[src/rtl/tt_sweep_pkg.sv]
// Shared types and helpers for the truth-table sweeper.
package tt_sweep_pkg;

    typedef enum logic [1:0] {
        StIdle,
        StRun,
        StDone
    } state_e;

    // Widest sweep index: N_IN max 6, plus one guard bit.
    localparam int unsigned IdxMaxW = 7;

    function automatic logic [IdxMaxW-1:0] gray_enc(input logic [IdxMaxW-1:0] i);
        return i ^ (i >> 1);
    endfunction

endpackage

[src/rtl/tt_dwell_timer.sv]
// Dwell counter: counts 0..DWELL-1 while enabled, ticks for one cycle at terminal count.
module tt_dwell_timer #(
    parameter int unsigned DWELL = 20
) (
    input  logic clk,
    input  logic rst_n,
    input  logic en,
    input  logic clr,
    output logic tick
);

    localparam int unsigned CntW = (DWELL > 1) ? $clog2(DWELL) : 1;
    localparam logic [CntW-1:0] LastCnt = CntW'(DWELL - 1);

    logic [CntW-1:0] cnt_q, cnt_d;

    assign tick = en && (cnt_q == LastCnt);

    always_comb begin
        cnt_d = cnt_q;
        if (clr) begin
            cnt_d = '0;
        end else if (en) begin
            cnt_d = tick ? '0 : cnt_q + CntW'(1);
        end
    end

    always_ff @(posedge clk or negedge rst_n) begin
        if (!rst_n) begin
            cnt_q <= '0;
        end else begin
            cnt_q <= cnt_d;
        end
    end

endmodule

[src/rtl/tt_sweep.sv]
// Truth-table sweeper: drives every input vector, captures and checks the DUT response.
// Define TT_SWEEP_GRAY_EN to walk the vectors in Gray-code order instead of binary.
module tt_sweep
    import tt_sweep_pkg::*;
#(
    parameter int unsigned N_IN  = 4,
    parameter int unsigned N_OUT = 1,
    parameter int unsigned DWELL = 20
) (
    input  logic                          clk,
    input  logic                          rst_n,
    input  logic                          start,
    input  logic [(1<<N_IN)*N_OUT-1:0]    expected_tt,
    output logic [N_IN-1:0]               stim,
    input  logic [N_OUT-1:0]              dut_resp,
    output logic                          busy,
    output logic                          done,
    output logic                          pass,
    output logic [N_IN:0]                 mismatch_count,
    output logic [N_IN-1:0]               first_fail_idx,
    output logic [(1<<N_IN)*N_OUT-1:0]    captured_tt
);

    localparam int unsigned NumVec = 1 << N_IN;
    localparam logic [N_IN:0] LastIdx = (N_IN + 1)'(NumVec - 1);

    function automatic logic [N_IN-1:0] order(input logic [N_IN:0] i);
`ifdef TT_SWEEP_GRAY_EN
        order = N_IN'(gray_enc(IdxMaxW'(i)));
`else
        order = N_IN'(i);
`endif
    endfunction

    state_e              state_q, state_d;
    logic [N_IN:0]       idx_q, idx_d;
    logic [N_IN-1:0]     stim_q, stim_d;
    logic                done_q, done_d;
    logic                pass_q, pass_d;
    logic [N_IN:0]       mm_q, mm_d;
    logic [N_IN-1:0]     ffi_q, ffi_d;
    logic [N_OUT-1:0]    cap_q [NumVec];
    logic [N_OUT-1:0]    cap_d [NumVec];
    logic [N_OUT-1:0]    exp_q [NumVec];
    logic [N_OUT-1:0]    exp_d [NumVec];
    logic [N_OUT-1:0]    exp_in [NumVec];
    logic [N_IN-1:0]     cur;
    logic                accept;
    logic                tick;

    // Unpacked views keep every table access indexed by an exact-width vector number.
    for (genvar g = 0; g < NumVec; g++) begin : g_tt
        assign exp_in[g]                      = expected_tt[g*N_OUT +: N_OUT];
        assign captured_tt[g*N_OUT +: N_OUT]  = cap_q[g];
    end

    assign accept = start && (state_q != StRun);

    tt_dwell_timer #(
        .DWELL (DWELL)
    ) u_dwell (
        .clk   (clk),
        .rst_n (rst_n),
        .en    (state_q == StRun),
        .clr   (accept),
        .tick  (tick)
    );

    always_comb begin
        state_d = state_q;
        idx_d   = idx_q;
        stim_d  = stim_q;
        done_d  = done_q;
        pass_d  = pass_q;
        mm_d    = mm_q;
        ffi_d   = ffi_q;
        cap_d   = cap_q;
        exp_d   = exp_q;
        cur     = order(idx_q);

        case (state_q)
            StIdle, StDone: begin
                if (start) begin
                    state_d = StRun;
                    idx_d   = '0;
                    stim_d  = order('0);
                    done_d  = 1'b0;
                    pass_d  = 1'b0;
                    mm_d    = '0;
                    ffi_d   = '0;
                    cap_d   = '{default: '0};
                    exp_d   = exp_in;
                end
            end
            StRun: begin
                if (tick) begin
                    cap_d[cur] = dut_resp;
                    if (dut_resp != exp_q[cur]) begin
                        mm_d = mm_q + (N_IN + 1)'(1);
                        if (mm_q == '0) begin
                            ffi_d = cur;
                        end
                    end
                    if (idx_q == LastIdx) begin
                        state_d = StDone;
                        done_d  = 1'b1;
                        stim_d  = '0;
                        pass_d  = (mm_d == '0);
                    end else begin
                        idx_d  = idx_q + (N_IN + 1)'(1);
                        stim_d = order(idx_d);
                    end
                end
            end
            default: state_d = StIdle;
        endcase
    end

    always_ff @(posedge clk or negedge rst_n) begin
        if (!rst_n) begin
            state_q <= StIdle;
            idx_q   <= '0;
            stim_q  <= '0;
            done_q  <= 1'b0;
            pass_q  <= 1'b0;
            mm_q    <= '0;
            ffi_q   <= '0;
            cap_q   <= '{default: '0};
            exp_q   <= '{default: '0};
        end else begin
            state_q <= state_d;
            idx_q   <= idx_d;
            stim_q  <= stim_d;
            done_q  <= done_d;
            pass_q  <= pass_d;
            mm_q    <= mm_d;
            ffi_q   <= ffi_d;
            cap_q   <= cap_d;
            exp_q   <= exp_d;
        end
    end

    assign busy           = (state_q == StRun);
    assign stim           = stim_q;
    assign done           = done_q;
    assign pass           = pass_q;
    assign mismatch_count = mm_q;
    assign first_fail_idx = ffi_q;

endmodule
[config.mk]
export PLATFORM = asap7
export DESIGN_NAME = tt_sweep
export DESIGN_NICKNAME = d
export VERILOG_FILES = /design/src/rtl/tt_sweep_pkg.sv /design/src/rtl/tt_dwell_timer.sv /design/src/rtl/tt_sweep.sv
export SDC_FILE = /design/constraint.sdc
export NUM_CORES = 1
export LEC_CHECK = 0
export BUFFER_PORTS_ARGS = -buffer_cell BUFx2_ASAP7_75t_R
export CORE_AREA = 1 1 12.6 12.8
export CORNER = TC
export CTS_CLUSTER_SIZE = 28
export DETAILED_ROUTE_END_ITERATION = 8
export DIE_AREA = 0 0 13.6 13.8
export GPL_TIMING_DRIVEN = 1
export PLACE_DENSITY_LB_ADDON = 0.05
export SLEW_MARGIN = 0
export SYNTH_ARGS = -nofsm -noshare
export SYNTH_HDL_FRONTEND = slang
export SYNTH_SLANG_ARGS = --single-unit
[constraint.sdc]
# times in ps, capacitances in fF
create_clock -name clk -period 980 [get_ports clk]
set_input_delay 196 -clock clk [delete_from_list [all_inputs] [get_ports clk]]
set_output_delay 196 -clock clk [all_outputs]
set_load 2 [all_outputs]
== Word level (Yosys, flattened, before mapping) ==
Index checks and enable logic that the tools add are counted.

* Output and inout port bits: 32
* Flip-flop bits (word level): 59
* Input bits: 20

* Equal/unequal tests: 12
* Add/sub/neg operators: 3
* Muxes and demuxes: 40
* Bitwise operators: 1
* Magnitude comparators: 2
* Reductions and logical operators: 15

{| class="wikitable"
|+ Operators by type and width
! operator !! number
|-
| two-way mux 5 bit || 10
|-
| two-way mux 16 bit || 2
|-
| one-hot mux 16 bit (2 select lines) || 1
|-
| two-way mux 4 bit || 6
|-
| one-hot mux 5 bit (2 select lines) || 2
|-
| bitwise mux 16 bit || 1
|-
| one-hot mux 4 bit (2 select lines) || 2
|-
| adder 5 x 1 -> 5 bit, second input constant || 3
|-
| != test 2 bit, second input constant || 6
|-
| logical NOT 5 bit || 2
|-
| two-way mux 1 bit || 8
|-
| AND reduction 4 bit || 2
|-
| two-way mux 2 bit || 3
|-
| AND reduction 3 bit || 2
|-
| equality test 5 x 4 -> 1 bit, second input constant || 1
|-
| equality test 5 bit, second input constant || 1
|-
| >= comparator 5 bit, second input constant || 1
|-
| less-than comparator 5 x 1 -> 1 bit, second input constant || 1
|-
| inverter 4 -> 5 bit || 1
|-
| AND reduction 5 bit || 1
|-
| binary-select mux 1 bit (select 4 bit) || 1
|-
| demux 1 bit (select 4 bit) || 1
|-
| one-hot mux 1 bit (2 select lines) || 2
|-
| one-hot mux 2 bit (2 select lines) || 1
|-
| other kinds (9) || 12
|}

== Longest topological paths before layout ==
Gate-level depths: netlist (run 1).

* Depth after elaboration: 12
* Depth in mapped cells: 9
* Depth with buffers taken out: 7

== Hierarchy ==
Synthesis (run 1) repeated with hierarchy kept, for this count alone.

* Cells, all modules: 334
* Area total of the unflattened synthesis: 46.087 um^2

{| class="wikitable"
|+ Modules (own cells, without submodules)
! module !! cells each !! area an instance (um^2) !! instances !! sequential area each (um^2)
|-
| tt_sweep || 307 || 42.034 || 1 || 20.470
|-
| tt_dwell_timer || 27 || 4.053 || 1 || 1.895
|}

== Worst setup path before layout (run 1) ==
No wires, ideal clock.

* Path type: input to register
* Start point: in start
* End point: reg cap_q (netlist bit captured_tt[4])
* Arrival time: 368.6 ps
* Stages: 6
* Slack: 589.8 ps
* Data required time: 958.3 ps
* Setup time: 21.7 ps
* Buffers on the path: 2
* Path through: AND2x2 -> BUFx2 -> AO21x1 -> AND3x1 -> BUFx2 -> AO32x1

* Word-level cells in the longest chain between the ends: 2

{| class="wikitable"
|+ RTL lines
! what !! RTL line !! RTL
|-
| start, declared || tt_sweep.sv:12 || <nowiki>input logic start,</nowiki>
|-
| != test 2 bit (no line) || -- ||
|-
| AND reduction 3 bit (no line) || -- ||
|-
| end signal, assigned || tt_sweep.sv:138 || <nowiki>cap_q <= cap_d;</nowiki>
|-
| end, declared || tt_sweep.sv:42 || <nowiki>logic [N_OUT-1:0] cap_q [NumVec];</nowiki>
|}

No other way between the ends.
A chain may end at the register's enable or synchronous reset.

== Worst setup path after layout (run 1) ==
* Start point: reg state_q[0]
* End point: out busy

* Word-level cells in the longest chain between the ends: 1

{| class="wikitable"
|+ RTL lines
! what !! RTL line !! RTL
|-
| start, declared || tt_sweep.sv:35 || <nowiki>state_e state_q, state_d;</nowiki>
|-
| start signal, assigned || tt_sweep.sv:121 || <nowiki>state_q <= StIdle;</nowiki>
|-
| start signal, assigned || tt_sweep.sv:131 || <nowiki>state_q <= state_d;</nowiki>
|-
| equality test 2 x 1 -> 1 bit || tt_sweep.sv:143 || <nowiki>assign busy = (state_q == StRun);</nowiki>
|-
| end, declared || tt_sweep.sv:16 || <nowiki>output logic busy,</nowiki>
|}

No other way between the ends.

==> results of run 1 <==
-- worst register-to-register path, stage delays in order, from the launching register on --
cell	delay, ps
DFFASRHQNx1	61
INVx1	20
NAND2x1	54
INVx1	106
AO21x1	124
AND3x1	83
AO32x1	43
-- logic make-up (layout without fill, tap and decap cells) --
family	count (synthesis)	in the layout	share of synthesized area
compound gates	101	101	0.230
xor+xnor	1	1	0.00350
buf+inv	68	119	0.0817
flops	59	59	0.488
other cells	1	59	0.000954
simple gates	101	101	0.196
-- path summary, 6_finish.rpt --
check	endpoint	slack (ps)	depth (start not counted)
max in group asynchronous	captured_tt[9]	760	2
max	busy	413	4
min reg2reg	done	58	1
min in group asynchronous	done	177	2
min	done	58	1
max reg2reg	captured_tt[8]	470	6
-- power by group through the flow --
stage | Combinational (W) | Sequential [W] | Clock (W)
2_1_floorplan | 0.0000874 | 0.0000978 | 0
3_3_place_gp | 0.0000960 | 0.000104 | 0
3_5_place_dp | 0.0000964 | 0.000104 | 0
4_1_cts | 0.0000966 | 0.000103 | 0.0000631
5_1_grt | 0.000102 | 0.000104 | 0.0000655
6_report | 0.0000958 | 0.000102 | 0.0000609
-- placed cells by master (no fill, tap or decap), drive strengths merged --
cell type / netlist / routed
OAI22: 5 / 5
AND3: 7 / 7
OAI21: 5 / 5
TIEHI: 1 / 59
DFFASRHQN: 59 / 59
NOR2: 25 / 25
OA21: 4 / 4
OR4: 3 / 3
AO22: 1 / 1
OR2: 5 / 5
XNOR2: 1 / 1
BUF: 17 / 68
AO21: 49 / 49
OR5: 1 / 1
AOI22: 1 / 1
AND2: 12 / 12
AO32: 19 / 19
AOI21: 6 / 6
INV: 51 / 51
OA211: 9 / 9
NAND2: 32 / 32
OR3: 12 / 12
AND4: 4 / 4
OA33: 2 / 2
-- cell type report --
class	count	area, µm²	area share
Tie cell	59	2.58	0.0468
Tap cell	86	2.51	0.0455
Sequential cell	59	22.4	0.405
Multi-Input combinational cell	203	19.7	0.357
Clock buffer	16	1.97	0.0357
Inverter	51	2.23	0.0404
Timing Repair Buffer	52	3.81	0.0690
-- state kept, by name, summed over array words and instances (netlist names) --
register,flops
idx_q,5
pass,1
mismatch_count,5
exp_q,16
u_dwell.cnt_q,5
stim,4
state_q,2
first_fail_idx,4
done,1
captured_tt,16
-- stage by stage --
stage / utilization / total power (W) / hold WS [ps]
after floorplan: - / 0.000185 / 55.6
after global placement: 0.396 / 0.000200 / 58.6
after detailed placement: 0.396 / 0.000201 / 58.7
after CTS: 0.411 / 0.000262 / 58.5
after global routing: 0.411 / 0.000271 / 59.8
final: 0.411 / 0.000259 / 58.2
-- cells in the mapped netlist --
library cell  instances
AND2x2               12
AND3x1                6
AND3x2                1
AND4x1                4
AO21x1               49
AO22x1                1
AO32x1               19
AOI21x1               6
AOI22x1               1
BUFx12f               1
BUFx2                14
BUFx3                 1
BUFx6f                1
DFFASRHQNx1          59
INVx1                51
NAND2x1              32
NOR2x1               25
OA211x2               9
OA21x2                4
OA33x2                2
OAI21x1               5
OAI22x1               5
OR2x2                 5
OR3x1                11
OR3x2                 1
OR4x1                 3
OR5x1                 1
TIEHIx1               1
XNOR2x2               1
-- layer usage --
metal	vias up	track usage	share of wire
M2	1840	0.148	0.42
M3	129	0.118	0.47
M6	0	0	0
M7	-	0	0
M1	1273	-	-
M4	41	0.0242	0.068
M5	0	0.0318	0.040
==> impl_metrics.py, run 1 <==
metrics = {
    "placed_design": {
        "dp_cells": 510,
        "port_buffers": 51,
        "hpwlAfterDp_um": 646,
        "placed_area_um2": 53.2,
        "place_ws_ps": 406,
        "place_congestion": 0.534,
    },
    "sta": {
        "setup_viol": 0,
        "slew_headroom": 0.351,
        "fmaxAchievable_ghz": 1.76,
        "post-route-period-util": 0.578,
        "fin_crit_ps": 567,
        "worst_pin_slew_ps": 208,
        "hold_viol_final": 0,
        "fin_ws_ps": 413,
        "slew_violations": 0,
        "rsz0062_at_grt": "false",
        "fin_skew_ps": 3.33,
        "tns_ps": 0,
    },
    "hold_path": {
        "min-delay-start": "done",
        "hp-class": "reg -> reg",
    },
    "critical_path": {
        "slowest_stage": "INVx1",
        "reg2reg_from": "state_q[0]",
        "crit_buf_inv": 3,
        "worst-setup-path-type": "reg -> out",
        "worstPathRequired_ps": 784,
        "worstPathCellList": "INVx1, NAND2x1, INVx1, BUFx2",
        "path_max_fanout": 20,
        "cp-start-kind": "flop",
        "critical-path-max-stage-delay_ps": 102,
        "crit_family": "buffers and inverters",
        "worstPathArrival_ps": 371,
        "worst_path_most_repeated_cell": "INVx1",
        "cp-end-kind": "output port",
        "worstSetupStartpoint": "state_q[0]",
    },
    "routing": {
        "drt_first_pass_iters": 2,
        "viasPerCell": 6.24,
        "dr.first_iter.drc_count": 78,
        "m3WireLength_um": 446,
        "antenna_left": 0,
        "post_drt_wl_per_cell_um": 1.79,
        "wl_m2_um": 391,
        "route.m4.wl_um": 64,
        "drc": 0,
        "drt-total-wl_um": 942,
        "vias": 3283,
    },
    "yosys": {
        "yosysSeqAreaShare": 0.488,
        "synth_top_area_frac": 0.488,
        "syn_inst": 331,
        "yosys.area.top_type": "DFFASRHQNx1",
        "synth_area_leaders": "DFFASRHQNx1, AO21x1, NAND2x1, INVx1, AO32x1",
        "ys_ff_latch": 59,
        "avgSynthCellArea_um2": 0.139,
        "yosys_warnings": 1,
        "ys_types": 29,
        "netlist_area_um2": 45.9,
    },
    "pwr": {
        "switching_share": 0.361,
        "p_switching_w": 0.0000935,
        "intPower_w": 0.000166,
        "power.leakage_nw": 37.8,
        "p_per_area_nw_per_um2": 4700,
        "combPwrFrac": 0.370,
        "power_frac_clock": 0.235,
        "ir_worst_vdd_uv": 1320,
        "pwr-share-seq": 0.395,
    },
    "clock_network": {
        "holdBufCountCts": 0,
        "clk_latency_ps": 61,
        "cts_resized": 0,
        "clockBufferDepth": 2,
        "cts_tree": "built",
        "postCtsSetupBuffers": 0,
        "h-tree-depth": 3,
        "clk_pin_slew_worst_paths_ps": 19,
        "root_buffer": "BUFx4",
        "numCtsBuffers": 9,
        "cts.sinks": 59,
    },
    "run": {
        "drv_cap": 0,
    },
    "die": {
        "num_rows": 43,
        "die_x_um": 13.6,
        "core-area_um2": 134,
        "io_pins": 52,
        "die_y_um": 13.8,
        "die_area_um2": 188,
        "initial_utilization": 0.342,
    },
    "global_routing": {
        "grt_max_degree": 60,
        "grt_pass1_wl_mm": 1.51,
        "grt_pass1_vias": 3070,
        "grt_overflow": 0,
        "grt_usage": 0.0649,
    },
    "final_layout": {
        "syn_to_final_growth_pct": 20.3,
        "filler_cell_count": 743,
        "final_cells": 526,
        "final_area_um2": 55.2,
        "nNetsFinal": 455,
        "drive_above_1_share": 0.234,
        "num_antenna_cells": 0,
    },
    "status": {
        "outcome": "complete, no violations",
    },
}
No activity file was read; power rests on OpenSTA's default activity.
==> run 2: changes to the inputs <==
==> constraint.sdc (replaced) <==
# times in ps, capacitances in fF
create_clock -name clk -period 550 [get_ports clk]
set_input_delay 110 -clock clk [delete_from_list [all_inputs] [get_ports clk]]
set_output_delay 110 -clock clk [all_outputs]
set_load 2 [all_outputs]
==> impl_metrics.py, run 2 (same netlist as run 1, synthesis figures left out) <==
metrics = {
    "clock_network": {
        "root_buffer": "BUFx4",
        "cts_resized": 0,
        "cts.sinks": 59,
        "cts_tree": "built",
        "clockBufferDepth": 2,
        "h-tree-depth": 3,
        "postCtsSetupBuffers": 0,
        "clk_pin_slew_worst_paths_ps": 20,
        "clk_latency_ps": 62,
        "holdBufCountCts": 0,
        "numCtsBuffers": 9,
    },
    "critical_path": {
        "critical-path-max-stage-delay_ps": 73,
        "cp-end-kind": "output port",
        "worstRegToRegCells": 8,
        "crit_buf_inv": 4,
        "slowest_stage": "NAND2x1",
        "worstPathArrival_ps": 308,
        "worst_path_most_repeated_cell": "INVx1",
        "cp_num_cells": 5,
        "worstPathCellList": "INVx1, NAND2x1, INVx1, BUFx3, BUFx2",
        "cp-start-kind": "flop",
        "crit_family": "buffers and inverters",
        "path_max_fanout": 20,
        "worstPathRequired_ps": 440,
        "worst-setup-path-type": "reg -> out",
    },
    "pwr": {
        "power.leakage_nw": 38.5,
        "intPower_w": 0.000296,
        "pwr-share-seq": 0.394,
        "combPwrFrac": 0.369,
        "power_frac_clock": 0.237,
        "ir_worst_vdd_uv": 1850,
        "p_per_area_nw_per_um2": 8360,
        "switching_share": 0.363,
        "p_switching_w": 0.000168,
    },
    "routing": {
        "antenna_left": 0,
        "post_drt_wl_per_cell_um": 1.79,
        "dr.first_iter.drc_count": 69,
        "drt_first_pass_iters": 4,
        "vias": 3330,
        "drt-total-wl_um": 949,
        "viasPerCell": 6.28,
        "drc": 0,
    },
    "placed_design": {
        "placed_area_um2": 53.5,
        "place_congestion": 0.525,
        "port_buffers": 51,
        "dp_cells": 514,
        "hpwlAfterDp_um": 670,
    },
    "final_layout": {
        "layout_common_cells": "DFFASRHQNx1, TIEHIx1, BUFx2, INVx1, AO21x1",
        "num_antenna_cells": 0,
        "filler_cell_count": 741,
        "drive_above_1_share": 0.241,
        "syn_to_final_growth_pct": 21.0,
        "nNetsFinal": 459,
        "final_area_um2": 55.5,
        "final_cells": 530,
    },
    "sta": {
        "fin_crit_ps": 418,
        "rsz0062_at_grt": "false",
        "tns_ps": 0,
        "fin_skew_ps": 3.95,
        "fmaxAchievable_ghz": 2.39,
        "post-route-period-util": 0.760,
        "hold_viol_final": 0,
        "worst_pin_slew_ps": 204,
        "slew_violations": 0,
        "setup_viol": 0,
        "slew_headroom": 0.361,
    },
    "die": {
        "core-area_um2": 134,
        "die_area_um2": 188,
        "die_y_um": 13.8,
        "num_rows": 43,
        "io_pins": 52,
        "initial_utilization": 0.342,
        "die_x_um": 13.6,
    },
    "status": {
        "outcome": "complete, no violations",
    },
    "global_routing": {
        "grt_usage": 0.0654,
        "grt_max_degree": 37,
        "grt_pass1_vias": 3036,
        "grt_overflow": 0,
        "grt_pass1_wl_mm": 1.52,
    },
    "run": {
        "drv_cap": 0,
    },
    "hold_path": {
        "hold_depth": 1,
        "hp-class": "reg -> reg",
    },
}
-- run 2: cell types whose count changed in the layout (fill, tap and decap cells not counted) --
cell and delta:
BUFx3 +4
-- run 2: final timing paths --
kind | startpoint | endpoint | slack (ps)
worst max-delay path | state_q[0] | busy | 132
worst min-delay path | done | done | 59
worst max register to register | state_q[0] | first_fail_idx[0] | 142
worst min register to register | done | done | 59
max in group asynchronous | rst_n | captured_tt[5] | 382
min in group asynchronous | rst_n | exp_q[0] | 62
-- run 2: routing by layer --
metal / track usage / wire length, µm
M7: 0 / 0
M4: 0.0222 / 69
M3: 0.120 / 453
M6: 0 / 0
M5: 0.0320 / 40
M2: 0.150 / 386
-- run 2: area by class of cell --
class | instances | area [µm²] | share of cell area
flip-flops and latches | 59 | 22.4 | 0.403
multi-input cells | 203 | 19.7 | 0.355
repair buffers | 56 | 4.16 | 0.0749
tie cells | 59 | 2.58 | 0.0465
well taps | 86 | 2.51 | 0.0452
inverters | 51 | 2.23 | 0.0402
clock buffers | 16 | 1.97 | 0.0355
-- run 2: worst reg2reg max path, stage delays in order (launching register included) --
cell and delay, ps:
DFFASRHQNx1 61, INVx1 21, NAND2x1 56, INVx1 24
BUFx3 40, AND2x2 53, NOR2x1 55, OR3x2 60
OAI22x1 18
-- run 2: metrics by stage --
| stage | total power, W | setup WS (ps) | hold slack, ps | utilization |
|---|---|---|---|---|
| finish | 0.000464 | 132 | 58.9 | 0.414 |
| CTS | 0.000468 | 128 | 58.9 | 0.414 |
| detailed placement | 0.000359 | 141 | 59.1 | 0.399 |
| global placement | 0.000359 | 146 | 58.6 | 0.399 |
| floorplan | 0.000330 | 223 | 55.6 | - |
| global route | 0.000486 | 114 | 60.2 | 0.414 |
-- run 2: power groups by stage --
stage	combinational, W	clock [W]	sequential (W)
2_1_floorplan	0.000156	0	0.000174
3_3_place_gp	0.000172	0	0.000186
3_5_place_dp	0.000173	0	0.000186
4_1_cts	0.000173	0.000112	0.000183
5_1_grt	0.000183	0.000117	0.000186
6_report	0.000171	0.000110	0.000183
